==> config.mk <==
export PLATFORM = asap7
export DESIGN_NAME = uart_tx_flat
export DESIGN_NICKNAME = d
export VERILOG_FILES = /design/src/rtl/uart_tx_if.sv /design/src/rtl/uart_tx.sv /design/src/flat_wrapper.sv
export SDC_FILE = /design/constraint.sdc
export NUM_CORES = 1
export LEC_CHECK = 0
export BUFFER_PORTS_ARGS = -buffer_cell BUFx2_ASAP7_75t_R
export CAP_MARGIN = 5
export CORE_MARGIN = 1.5
export CORE_UTILIZATION = 45
export CORNER = WC
export CTS_CLUSTER_SIZE = 10
export DETAILED_ROUTE_END_ITERATION = 10
export GPL_TIMING_DRIVEN = 0
export PLACE_DENSITY = 0.71
export RECOVER_POWER = 50
export SETUP_SLACK_MARGIN = 20.0
export SYNTH_ARGS = -nofsm -noshare
export SYNTH_HDL_FRONTEND = slang
export SYNTH_SLANG_ARGS = --single-unit
==> constraint.sdc <==
# times in ps, capacitances in fF
create_clock -name clk -period 600 [get_ports clk]
set_input_delay 30 -clock clk [delete_from_list [all_inputs] [get_ports clk]]
set_output_delay 30 -clock clk [all_outputs]
set_load 1 [all_outputs]
==> src/rtl/uart_tx_if.sv <==
// Byte handshake between a requester and the UART transmitter.
// The master offers data with valid; the transmitter raises ready while it can take a byte.
interface uart_tx_if;
    logic [7:0] data;
    logic       valid;
    logic       ready;

    modport master (output data, output valid, input ready);
    modport slave  (input data, input valid, output ready);
endinterface

==> src/rtl/uart_tx.sv <==
// UART transmitter: start, 8 data bits LSB first, stop, with a one-byte holding register.
// Define UART_TX_PARITY_EN to insert an even-parity bit between data bit 7 and the stop bit.
module uart_tx #(
    parameter int unsigned CLK_FREQ  = 50000000,
    parameter int unsigned BAUD_RATE = 9600,
    parameter int unsigned BAUD_TICK = CLK_FREQ / BAUD_RATE
) (
    input  logic     clk,
    input  logic     rst,
    uart_tx_if.slave bus,
    output logic     tx_o,
    output logic     busy_o,
    output logic     done_o
);

`ifdef UART_TX_PARITY_EN
    typedef enum logic [2:0] {StIdle, StStart, StData, StParity, StStop} state_e;
`else
    typedef enum logic [2:0] {StIdle, StStart, StData, StStop} state_e;
`endif

    localparam logic [15:0] TickLast = 16'(BAUD_TICK - 1);

    state_e      state_q, state_d;
    logic [15:0] cnt_q, cnt_d;
    logic [2:0]  bit_idx_q, bit_idx_d;
    logic [7:0]  shift_q, shift_d;
    logic [7:0]  hold_q, hold_d;
    logic        hold_full_q, hold_full_d;
    logic        tx_q, tx_d;
    logic        busy_q, busy_d;
    logic        done_q, done_d;
`ifdef UART_TX_PARITY_EN
    logic        parity_q, parity_d;
`endif

    logic       accept;
    logic       tick;
    logic       load;
    logic [7:0] load_byte;

    assign bus.ready = ~hold_full_q;
    assign accept    = bus.valid & ~hold_full_q;
    assign tick      = (cnt_q == TickLast);

    assign tx_o   = tx_q;
    assign busy_o = busy_q;
    assign done_o = done_q;

    always_comb begin
        state_d     = state_q;
        cnt_d       = '0;
        bit_idx_d   = bit_idx_q;
        shift_d     = shift_q;
        hold_d      = hold_q;
        hold_full_d = hold_full_q;
        load        = 1'b0;
        load_byte   = bus.data;
`ifdef UART_TX_PARITY_EN
        parity_d    = parity_q;
`endif

        if (state_q != StIdle && !tick) begin
            cnt_d = cnt_q + 16'd1;
        end

        case (state_q)
            StIdle: begin
                if (accept) begin
                    state_d = StStart;
                    load    = 1'b1;
                end
            end
            StStart: begin
                if (tick) begin
                    state_d   = StData;
                    bit_idx_d = '0;
                end
            end
            StData: begin
                if (tick) begin
                    shift_d = {1'b0, shift_q[7:1]};
                    if (bit_idx_q == 3'd7) begin
                        bit_idx_d = '0;
`ifdef UART_TX_PARITY_EN
                        state_d   = StParity;
`else
                        state_d   = StStop;
`endif
                    end else begin
                        bit_idx_d = bit_idx_q + 3'd1;
                    end
                end
            end
`ifdef UART_TX_PARITY_EN
            StParity: begin
                if (tick) begin
                    state_d = StStop;
                end
            end
`endif
            StStop: begin
                // Chain the next frame with no idle gap: held byte first, else a fresh offer.
                if (tick) begin
                    if (hold_full_q) begin
                        state_d     = StStart;
                        load        = 1'b1;
                        load_byte   = hold_q;
                        hold_full_d = 1'b0;
                    end else if (accept) begin
                        state_d = StStart;
                        load    = 1'b1;
                    end else begin
                        state_d = StIdle;
                    end
                end
            end
            default: state_d = StIdle;
        endcase

        if (accept && !load) begin
            hold_d      = bus.data;
            hold_full_d = 1'b1;
        end

        if (load) begin
            shift_d = load_byte;
`ifdef UART_TX_PARITY_EN
            parity_d = ^load_byte;
`endif
        end
    end

    // Line outputs follow the state register by one cycle, so tx lags acceptance by one edge.
    always_comb begin
        tx_d = 1'b1;
        case (state_q)
            StStart:  tx_d = 1'b0;
            StData:   tx_d = shift_q[0];
`ifdef UART_TX_PARITY_EN
            StParity: tx_d = parity_q;
`endif
            default:  tx_d = 1'b1;
        endcase
        busy_d = (state_q != StIdle) || hold_full_q;
        done_d = (state_q == StStop) && tick;
    end

    always_ff @(posedge clk or posedge rst) begin
        if (rst) begin
            state_q     <= StIdle;
            cnt_q       <= '0;
            bit_idx_q   <= '0;
            shift_q     <= '0;
            hold_q      <= '0;
            hold_full_q <= 1'b0;
            tx_q        <= 1'b1;
            busy_q      <= 1'b0;
            done_q      <= 1'b0;
`ifdef UART_TX_PARITY_EN
            parity_q    <= 1'b0;
`endif
        end else begin
            state_q     <= state_d;
            cnt_q       <= cnt_d;
            bit_idx_q   <= bit_idx_d;
            shift_q     <= shift_d;
            hold_q      <= hold_d;
            hold_full_q <= hold_full_d;
            tx_q        <= tx_d;
            busy_q      <= busy_d;
            done_q      <= done_d;
`ifdef UART_TX_PARITY_EN
            parity_q    <= parity_d;
`endif
        end
    end

endmodule

==> src/flat_wrapper.sv <==
// flat-port wrapper written by rule: the top's interface ports become plain ports
module uart_tx_flat 
#(
    parameter int unsigned CLK_FREQ  = 50000000,
    parameter int unsigned BAUD_RATE = 9600,
    parameter int unsigned BAUD_TICK = CLK_FREQ / BAUD_RATE
)
  (clk, rst, tx_o, busy_o, done_o, bus_data, bus_valid, bus_ready);
  uart_tx_if bus_i ();
  input  logic clk;
  input  logic rst;
  output logic tx_o;
  output logic busy_o;
  output logic done_o;
  input wire logic [$bits(bus_i.data)-1:0] bus_data;
  input wire logic [$bits(bus_i.valid)-1:0] bus_valid;
  output wire logic [$bits(bus_i.ready)-1:0] bus_ready;
  assign bus_i.data = bus_data;
  assign bus_i.valid = bus_valid;
  assign bus_ready = bus_i.ready;
  uart_tx #(.CLK_FREQ(CLK_FREQ), .BAUD_RATE(BAUD_RATE), .BAUD_TICK(BAUD_TICK)) u_core (.clk(clk), .rst(rst), .bus(bus_i), .tx_o(tx_o), .busy_o(busy_o), .done_o(done_o));
endmodule
==> asap7_excerpts/config.mk <==
# Some lines of asap7/config.mk
# A value set with ?= is a default, which the design's own settings replace.
export DONT_USE_CELLS          = *x1p*_ASAP7* *xp*_ASAP7*
export DONT_USE_CELLS          += SDF* ICG*
export MIN_ROUTING_LAYER       ?= M2
export MIN_CLK_ROUTING_LAYER   ?= M4
export MAX_ROUTING_LAYER       ?= M7
==> asap7_excerpts/tech.lef <==
# Some lines of asap7/lef/asap7_tech_1x_201209.lef
LAYER M1
  TYPE ROUTING ;
  DIRECTION VERTICAL ;
  PITCH 0.036 ;
  WIDTH 0.018 ;
END M1
LAYER M2
  TYPE ROUTING ;
  DIRECTION HORIZONTAL ;
  WIDTH 0.018 ;
  PITCH 0.045 0.036 ;
END M2
LAYER M3
  TYPE ROUTING ;
  DIRECTION VERTICAL ;
  PITCH 0.036 ;
  WIDTH 0.018 ;
END M3
LAYER M4
  TYPE ROUTING ;
  DIRECTION HORIZONTAL ;
  PITCH 0.048 ;
  WIDTH 0.024 ;
END M4
LAYER M5
  TYPE ROUTING ;
  DIRECTION VERTICAL ;
  PITCH 0.048 ;
  WIDTH 0.024 ;
END M5
LAYER M6
  TYPE ROUTING ;
  DIRECTION HORIZONTAL ;
  PITCH 0.064 ;
  WIDTH 0.032 ;
END M6
LAYER M7
  TYPE ROUTING ;
  DIRECTION VERTICAL ;
  PITCH 0.064 ;
  WIDTH 0.032 ;
  TYPE ROUTING ;
  DIRECTION VERTICAL ;
END M7
# Some lines of asap7/lef/asap7sc7p5t_28_R_1x_220121a.lef
SITE asap7sc7p5t
  CLASS CORE ;
  SIZE 0.054 BY 0.270 ;
END asap7sc7p5t
==> asap7_excerpts/setRC.tcl <==
# Some lines of asap7/setRC.tcl
# Resistance in kohm and capacitance in fF, per um of wire. Final timing uses extracted values instead.
set_layer_rc -layer M2 -resistance 4.62311E-02 -capacitance 1.84542E-01
set_layer_rc -layer M3 -resistance 3.63251E-02 -capacitance 1.53955E-01
set_layer_rc -layer M4 -resistance 2.03083E-02 -capacitance 1.89434E-01
set_layer_rc -layer M5 -resistance 1.93005E-02 -capacitance 1.71593E-01
set_layer_rc -layer M6 -resistance 1.18619E-02 -capacitance 1.76146E-01
set_layer_rc -layer M7 -resistance 1.25311E-02 -capacitance 1.47030E-01
set_wire_rc -signal -resistance 3.23151E-02 -capacitance 1.73323E-01
set_wire_rc -clock -resistance 5.13971E-02 -capacitance 1.44549E-01
==> asap7_excerpts/cells.lib <==
/* Parts of the Liberty data used for synthesis and timing (excerpt, values as in the source). It
   holds, for a selection of cell families, the type with the most instances after synthesis. It
   also covers part of the worst setup path after synthesis. Some of that path's arcs have their
   delay table, with only the index points near the path's slews and loads. Where several tables fit
   an arc's edges, the slowest sets its delay; tables that set no delay on this path are left out.
   The other tables are samples, cut to their first index points. Units and nominal conditions, the
   same in each file, are given once. Everything else is left out. */
/* asap7/lib/NLDM/asap7sc7p5t_AO_RVT_SS_nldm_211120.lib.gz */
library (asap7sc7p5t_AO_RVT_SS_nldm_211120) {
  delay_model : table_lookup;
  capacitive_load_unit (1,ff);
  leakage_power_unit : "1pW";
  time_unit : "1ps";
  voltage_unit : "1V";
  nom_temperature : 100;
  nom_voltage : 0.63;
  operating_conditions (PVT_0P63V_100C) {
    process : 1;
    temperature : 100;
    voltage : 0.63;
  }
  cell (AO21x1_ASAP7_75t_R) {
    area : 0.08748;
    leakage_power () {
      value : 1595.57;
    }
    pin (Y) {
      direction : output;
      function : "(A1 * A2) + (B)";
    }
    pin (A1) {
      direction : input;
      capacitance : 0.514506;
    }
    pin (A2) {
      direction : input;
      capacitance : 0.528252;
    }
    pin (B) {
      direction : input;
      capacitance : 0.529141;
    }
  }
}
/* asap7/lib/NLDM/asap7sc7p5t_INVBUF_RVT_SS_nldm_220122.lib.gz */
library (asap7sc7p5t_INVBUF_RVT_SS_nldm_211120) {
  power_lut_template (power_template_7x7_x1) {
    variable_1 : input_transition_time;
    variable_2 : total_output_net_capacitance;
  }
  cell (INVx1_ASAP7_75t_R) {
    area : 0.04374;
    leakage_power () {
      value : 707.158;
    }
    pin (Y) {
      direction : output;
      function : "!A";
      internal_power () {
        related_pin : "A";
        rise_power (power_template_7x7_x1) {
          index_1 ("5, 10, 20");
          index_2 ("0.72, 1.44, 2.88");
          values ( \
            "0.0958784, 0.0973585, 0.0984107", \
            "0.0931376, 0.0952473, 0.0964876", \
            "0.0899971, 0.0914557, 0.09301" \
          );
        }
      }
    }
    pin (A) {
      direction : input;
      capacitance : 0.578766;
    }
  }
}
/* asap7/lib/NLDM/asap7sc7p5t_SEQ_RVT_SS_nldm_220123.lib */
library (asap7sc7p5t_SEQ_RVT_SS_nldm_220123) {
  lu_table_template (delay_template_7x7) {
    variable_1 : input_net_transition;
    variable_2 : total_output_net_capacitance;
  }
  power_lut_template (passive_power_template_7x1) {
    variable_1 : input_transition_time;
  }
  cell (DFFASRHQNx1_ASAP7_75t_R) {
    area : 0.37908;
    leakage_power () {
      value : 4004.39;
    }
    pin (QN) {
      direction : output;
      function : "IQN";
      timing () {
        related_pin : "CLK";
        timing_sense : non_unate;
        timing_type : rising_edge;
        cell_fall (delay_template_7x7) {
          index_1 ("5, 10");
          index_2 ("2.88, 5.76");
          values ( \
            "103.894, 124.444", \
            "105.75, 126.286" \
          );
        }
      }
    }
    pin (CLK) {
      direction : input;
      capacitance : 0.433982;
      internal_power () {
        when : "(!D * !RESETN * !SETN * !QN)";
        rise_power (passive_power_template_7x1) {
          index_1 ("5, 10");
          values ( \
            "0.212268, 0.210696" \
          );
        }
      }
    }
    pin (D) {
      direction : input;
      capacitance : 0.527811;
    }
    pin (RESETN) {
      direction : input;
      capacitance : 0.704025;
    }
    pin (SETN) {
      direction : input;
      capacitance : 1.02641;
    }
    ff (IQN,IQNN) {
      clear : "!SETN";
      clocked_on : "CLK";
      next_state : "!D";
      preset : "!RESETN";
    }
  }
}
/* asap7/lib/NLDM/asap7sc7p5t_SIMPLE_RVT_SS_nldm_211120.lib.gz */
library (asap7sc7p5t_SIMPLE_RVT_SS_nldm_211120) {
  lu_table_template (delay_template_7x7_x1) {
    variable_1 : input_net_transition;
    variable_2 : total_output_net_capacitance;
  }
  cell (AND2x2_ASAP7_75t_R) {
    area : 0.08748;
    pin (Y) {
      direction : output;
      function : "(A * B)";
      timing () {
        related_pin : "B";
        timing_sense : positive_unate;
        timing_type : combinational;
        cell_rise (delay_template_7x7_x1) {
          index_1 ("10, 20");
          index_2 ("1.44, 2.88");
          values ( \
            "29.6422, 35.3243", \
            "32.8624, 38.5289" \
          );
        }
      }
    }
    pin (A) {
      direction : input;
      capacitance : 0.447496;
    }
    pin (B) {
      direction : input;
      capacitance : 0.490388;
    }
  }
  cell (AND3x1_ASAP7_75t_R) {
    area : 0.08748;
    leakage_power () {
      value : 1507.8;
    }
    pin (Y) {
      direction : output;
      function : "(A * B * C)";
    }
    pin (A) {
      direction : input;
      capacitance : 0.548668;
    }
    pin (B) {
      direction : input;
      capacitance : 0.511133;
    }
    pin (C) {
      direction : input;
      capacitance : 0.510343;
    }
  }
  cell (NAND2x1_ASAP7_75t_R) {
    area : 0.08748;
    leakage_power () {
      value : 1019.9;
    }
    pin (Y) {
      direction : output;
      function : "(!A) + (!B)";
    }
    pin (A) {
      direction : input;
      capacitance : 0.924899;
    }
    pin (B) {
      direction : input;
      capacitance : 0.924444;
    }
  }
  cell (OR5x1_ASAP7_75t_R) {
    area : 0.11664;
    pin (Y) {
      direction : output;
      function : "(A) + (B) + (C) + (D) + (E)";
      timing () {
        related_pin : "D";
        timing_sense : positive_unate;
        timing_type : combinational;
        cell_fall (delay_template_7x7_x1) {
          index_1 ("20, 40, 80");
          index_2 ("1.44, 2.88, 5.76");
          values ( \
            "79.7066, 90.896, 108.955", \
            "82.9926, 94.1743, 112.245", \
            "88.6694, 99.8168, 117.873" \
          );
        }
      }
      timing () {
        related_pin : "E";
        timing_sense : positive_unate;
        timing_type : combinational;
        cell_fall (delay_template_7x7_x1) {
          index_1 ("40, 80");
          index_2 ("0.72, 1.44, 2.88");
          values ( \
            "76.7967, 83.8743, 95.0801", \
            "81.9727, 89.0235, 100.183" \
          );
        }
      }
    }
    pin (A) {
      direction : input;
      capacitance : 0.483058;
    }
    pin (B) {
      direction : input;
      capacitance : 0.434739;
    }
    pin (C) {
      direction : input;
      capacitance : 0.433194;
    }
    pin (D) {
      direction : input;
      capacitance : 0.434474;
    }
    pin (E) {
      direction : input;
      capacitance : 0.47167;
    }
  }
  cell (OR5x2_ASAP7_75t_R) {
    area : 0.13122;
    pin (Y) {
      direction : output;
      function : "(A) + (B) + (C) + (D) + (E)";
      timing () {
        related_pin : "B";
        timing_sense : positive_unate;
        timing_type : combinational;
        cell_fall (delay_template_7x7_x1) {
          index_1 ("20, 40, 80");
          index_2 ("2.88, 5.76");
          values ( \
            "90.2628, 102.862", \
            "93.9344, 106.521", \
            "102.104, 114.688" \
          );
        }
      }
    }
    pin (A) {
      direction : input;
      capacitance : 0.482378;
    }
    pin (B) {
      direction : input;
      capacitance : 0.432073;
    }
    pin (C) {
      direction : input;
      capacitance : 0.430421;
    }
    pin (D) {
      direction : input;
      capacitance : 0.432765;
    }
    pin (E) {
      direction : input;
      capacitance : 0.470521;
    }
  }
  cell (XOR2x2_ASAP7_75t_R) {
    area : 0.16038;
    pin (Y) {
      direction : output;
      function : "(A * !B) + (!A * B)";
      timing () {
        related_pin : "B";
        timing_sense : negative_unate;
        timing_type : combinational;
        when : "A";
        cell_rise (delay_template_7x7_x1) {
          index_1 ("20, 40");
          index_2 ("1.44, 2.88, 5.76");
          values ( \
            "53.2917, 59.2748, 69.5745", \
            "59.9333, 65.8999, 76.2168" \
          );
        }
      }
    }
    pin (A) {
      direction : input;
      capacitance : 0.847255;
    }
    pin (B) {
      direction : input;
      capacitance : 0.901156;
    }
  }
}
# Use of the excerpt's cells after synthesis
# cell_type n area_um2
set synth_cells_by_type {}
lappend synth_cells_by_type {DFFASRHQNx1 41 15.542}
lappend synth_cells_by_type {INVx1 32 1.400}
lappend synth_cells_by_type {AND3x1 16 1.400}
lappend synth_cells_by_type {NAND2x1 14 1.225}
lappend synth_cells_by_type {AO21x1 12 1.050}
lappend synth_cells_by_type {OR5x2 8 1.050}
lappend synth_cells_by_type {AND2x2 7 0.612}
lappend synth_cells_by_type {OR5x1 3 0.350}
lappend synth_cells_by_type {XOR2x2 2 0.321}
lappend synth_cells_by_type {{types not in the excerpt (22)} 106 12.306}
lappend synth_cells_by_type {{all cells} 241 35.254}

# Cell delays on the worst setup path before layout
# No wires, ideal clock.
dict set report synth_launch {
  kind {register to register}
  launch_clk_at_ps 0.0
}
# cell_type arc edge_in_out input_slew_ps load_cap_fF arc_delay_ps
set synth_path_arcs {}
lappend synth_path_arcs {DFFASRHQNx1 CLK->QN rise->fall 0.0 3.91 109.4}
lappend synth_path_arcs {OR5x2 B->Y fall->fall 69.7 3.62 103.2}
lappend synth_path_arcs {OR5x1 D->Y fall->fall 45.4 2.90 95.0}
lappend synth_path_arcs {OR5x1 E->Y fall->fall 49.4 1.39 84.6}
lappend synth_path_arcs {XOR2x2 B->Y fall->rise 34.1 0.49 54.0}
lappend synth_path_arcs {AND2x2 B->Y rise->rise 14.0 0.53 27.3}
dict set report synth_capture {
  arrival_ps 473.6
  required_ps 566.1
  path_slack_ps 92.5
}

==> run summary <==
For the worst slew slack as a fraction of its limit, the log shows 0.557. After clock tree synthesis, the clock-pin slew on the worst setup and hold paths is 56 ps. After detailed routing, the total wire length is 651 um. The first TritonRoute pass finished after 4 iterations. Cell internal power was estimated by the tool at 0.0670 mW. The area of the mapped netlist was 35.3 um^2; the DRC violation count after routing was 0. In this run the mean area of a mapped cell was 0.146 um^2. The yosys synthesis warning count was 1; the data arrival time of the critical path was 598 ps. Post-synthesis cell type with the largest combined area: DFFASRHQNx1. Sorting the synthesized cells by area gives the leading types as DFFASRHQNx1, AO31x2, AND3x1. Entering global routing, the biggest net connects 21 pins. The number of nets in the layout is 331, and the die outline area is 140 um^2. Once the clock tree was built, the resizer swapped 0 gates to a different size. The site row count was 32.

Type of the worst setup path: reg -> reg. The floorplan step set the die width to 11.9 um. In this run the critical register-to-register path is captured at u_core.shift_q[7]$_DFFE_PP0P_.

No sink is reached through more buffers than the 2 on the longest clock path. The worst setup path is captured at a flip-flop. The count of placed standard cells in the final layout, fillers left out came out at 385.

The final count of negative-setup-slack endpoints was 0. Setup repair after global routing left no endpoint under its margin. Hold repair after CTS inserted 16 buffers. The global router's overall resource usage was 0.0592.

The tools report the initial core utilization as 0.464. The estimated wirelength of the detail-placed design came out at 471 um. The netlist uses 31 different library cells. Launch point of the worst reg-to-reg path: u_core.cnt_q[1]$_DFF_PP0_. The first element of the critical path was u_core.cnt_q[1]$_DFF_PP0_. Via-per-instance ratio: 6.54. The final clock skew came out at 8.27 ps. The logs give 2519 for the routed via count and 0 for the number of nets with antenna violations after detailed routing. The later-pin clock latency in the skew report is 81 ps.

The number of instances in the synthesized netlist was 241. OpenSTA, run right after detailed placement, puts the worst setup slack at 64.5 ps. Measured along the y axis, the die boundary spans 11.9 um.

Summed over all cells, the static leakage comes to 441 nW. Across the VDD grid, the largest voltage drop is 0.719 mV. Setup slack on the critical path of the routed design comes to 55.0 ps.

Buffers placed on the I/O ports in this run total 14. The logs give 0 for the number of hold-slack violations in the final timing report and 60 um for the total M4 wirelength after detailed routing. The maximum operating frequency was 1.83 GHz.

Routability-driven placement finished with a final weighted congestion of 0.535. The final period utilization was 0.908; the combinational fraction of design power was 0.089. Part of the Yosys area used for sequential elements: 0.441.

The tool flagged a number of max-cap violations equal to 0. The run gives 0.421 as the clock network power share. The number of clock sinks seen by CTS came out at 41.

In this run the power spent charging and discharging nets is 0.0247 mW. The ratio of cells with drive above 1 in the final layout is 0.305. After detailed routing, the wire length on M2 is 248 um. The synthesized design contains 41 register bits. For the worst flop-to-flop path, the logic depth is 6. The average wire per cell in the routed design is 1.69 um, and the number of max-slew violations in the final report is 0.

The tools report the initial DRC count as 72. The top cell types in the final layout, fill and taps aside, are BUFx2, DFFASRHQNx1, TIEHIx1. Worst setup slack for register-to-register paths: 55 ps. The repair_antennas step left the layout with diodes totalling 0. Summed over all nets, wire length on M3 after detailed routing comes to 322 um.

The final setup TNS is 0 ps, and the power density of the placed cells is 2190 nW/um^2. For the number of CTS-inserted buffers, the log shows 5. The run finished with clean final reports. The number of cells in the design after placement came out at 361. The biggest fanout along the worst timing path came out at 10. The filler cells instantiated in the layout total 419. The fraction of power spent switching nets works out to 0.268. Once the clock tree was built, the setup fixing pass inserted 0 buffers. In this run the count of I/O pins placed on the die edge is 15. The logs give 76.0 um^2 for the area of the placeable core and 2341 for the via count of the first global-routing pass. Area share of the largest cell type after synthesis: 0.441.

The timing endpoint of the critical path was u_core.shift_q[7]$_DFFE_PP0P_. The worst hold-check path type was in -> reg. In this run the number of H-tree levels came out at 2. The sequential share of power is 0.490, and the global-route wire length before repair is 1.08 mm. The tools report the startpoint kind of the worst setup timing path as a flip-flop.

The synthesis-to-layout area growth was 19.3%. Summed over all layers, the global routing overflow is 0. The worst-margin pin slew is 142 ps, and the clock period minus worst slack is 545 ps. The cell sitting at the root of the clock tree is a BUFx2. TritonCTS built the clock tree. STA puts the critical path data required time at 653 ps. The library cell used most frequently in the layout, excluding fill and tap cells, is BUFx2.
## sequential cells by signal (all words and copies together), names as in the netlist
register / cells
u_core.hold_q: 8
u_core.bit_idx_q: 3
u_core.tx_o: 1
u_core.cnt_q: 16
u_core.hold_full_q: 1
u_core.state_q: 2
u_core.shift_q: 8
u_core.done_o: 1
u_core.busy_o: 1
## cell type report
type	instances	area, um^2	share of cell area
Clock buffer	8	0.846	0.0201
Multi-Input combinational cell	156	17.3	0.412
Buffer	11	0.948	0.0225
Sequential cell	41	15.5	0.370
Timing Repair Buffer	32	2.33	0.0555
Tap cell	64	1.87	0.0444
Inverter	32	1.40	0.0333
Tie cell	41	1.79	0.0426
## metal layers
layer | track usage | share of wire | vias to the layer above
M1 | - | - | 987
M2 | 0.137 | 0.38 | 1388
M3 | 0.119 | 0.49 | 128
M4 | 0.0142 | 0.092 | 16
M5 | 0.0185 | 0.029 | 0
M6 | 0 | 0 | 0
M7 | 0 | 0 | -
## stage by stage
stage | total power [mW] | instance area [um^2] | hold WS (ps) | util
after floorplan | 0.0520 | 37.0 | 39.9 | -
after global placement | 0.0534 | 39.9 | 68.5 | 0.525
after detailed placement | 0.0542 | 40.4 | 42.5 | 0.532
after CTS | 0.0933 | 42.4 | 2.01 | 0.558
after global routing | 0.0949 | 42.0 | 0.885 | 0.553
final | 0.0922 | 42.0 | 3.24 | 0.553
## kinds of logic after synthesis
| family | after synthesis | share of synthesized area |
|---|---|---|
| buffers and inverters | 43 | 0.0666 |
| DFF | 41 | 0.441 |
| xor gates and xnor gates | 4 | 0.0182 |
| other | 1 | 0.00124 |
| and+or+nand+nor | 90 | 0.253 |
| AOI/OAI and AO/OA | 62 | 0.220 |
## synthesized netlist by cell type
cell type,n
OR5x1,3
NOR3x1,1
AND4x1,3
INVx1,32
XOR2x2,2
AOI211x1,1
DFFASRHQNx1,41
AO33x2,1
AND2x2,7
OR4x2,4
XNOR2x2,2
TIEHIx1,1
AND5x1,10
OR2x2,3
AOI21x1,10
OAI22x1,1
BUFx2,9
AO22x1,7
NAND2x2,1
OA21x2,11
NOR2x1,6
AO21x1,12
OR5x2,8
AND3x1,16
OA211x2,1
AO31x2,7
OR4x1,2
BUFx6f,2
NAND2x1,14
OAI21x1,11
OR3x1,12
## how the worst min path moves through the flow
stage	startpoint	endpoint	slack, ps	cells past startpoint
after floorplan	bus_data[0]	u_core.hold_q[0]$_DFFE_PP0P_	40	2
after global placement	bus_data[1]	u_core.hold_q[1]$_DFFE_PP0P_	69	3
after detailed placement	rst	u_core.hold_q[2]$_DFFE_PP0P_	43	2
after CTS	bus_data[4]	u_core.hold_q[4]$_DFFE_PP0P_	2	4
after global routing	bus_data[4]	u_core.hold_q[4]$_DFFE_PP0P_	0.9	4
final	bus_data[4]	u_core.hold_q[4]$_DFFE_PP0P_	3	4
## critical path: stages, from the launching register on
cell         delay (ps)
DFFASRHQNx1         130
OR3x1                70
OR5x1                82
BUFx6f               37
OR4x2                86
NAND2x2              55
AO33x2               53
## power groups by stage
stage	clock network, mW	registers [mW]	logic, mW
after floorplan	0	0.0467	0.00527
after global placement	0	0.0468	0.00653
after detailed placement	0	0.0467	0.00750
after CTS	0.0393	0.0452	0.00884
after global routing	0.0409	0.0453	0.00879
final	0.0388	0.0452	0.00820
Note: power is estimated with default switching activity, not from simulation.
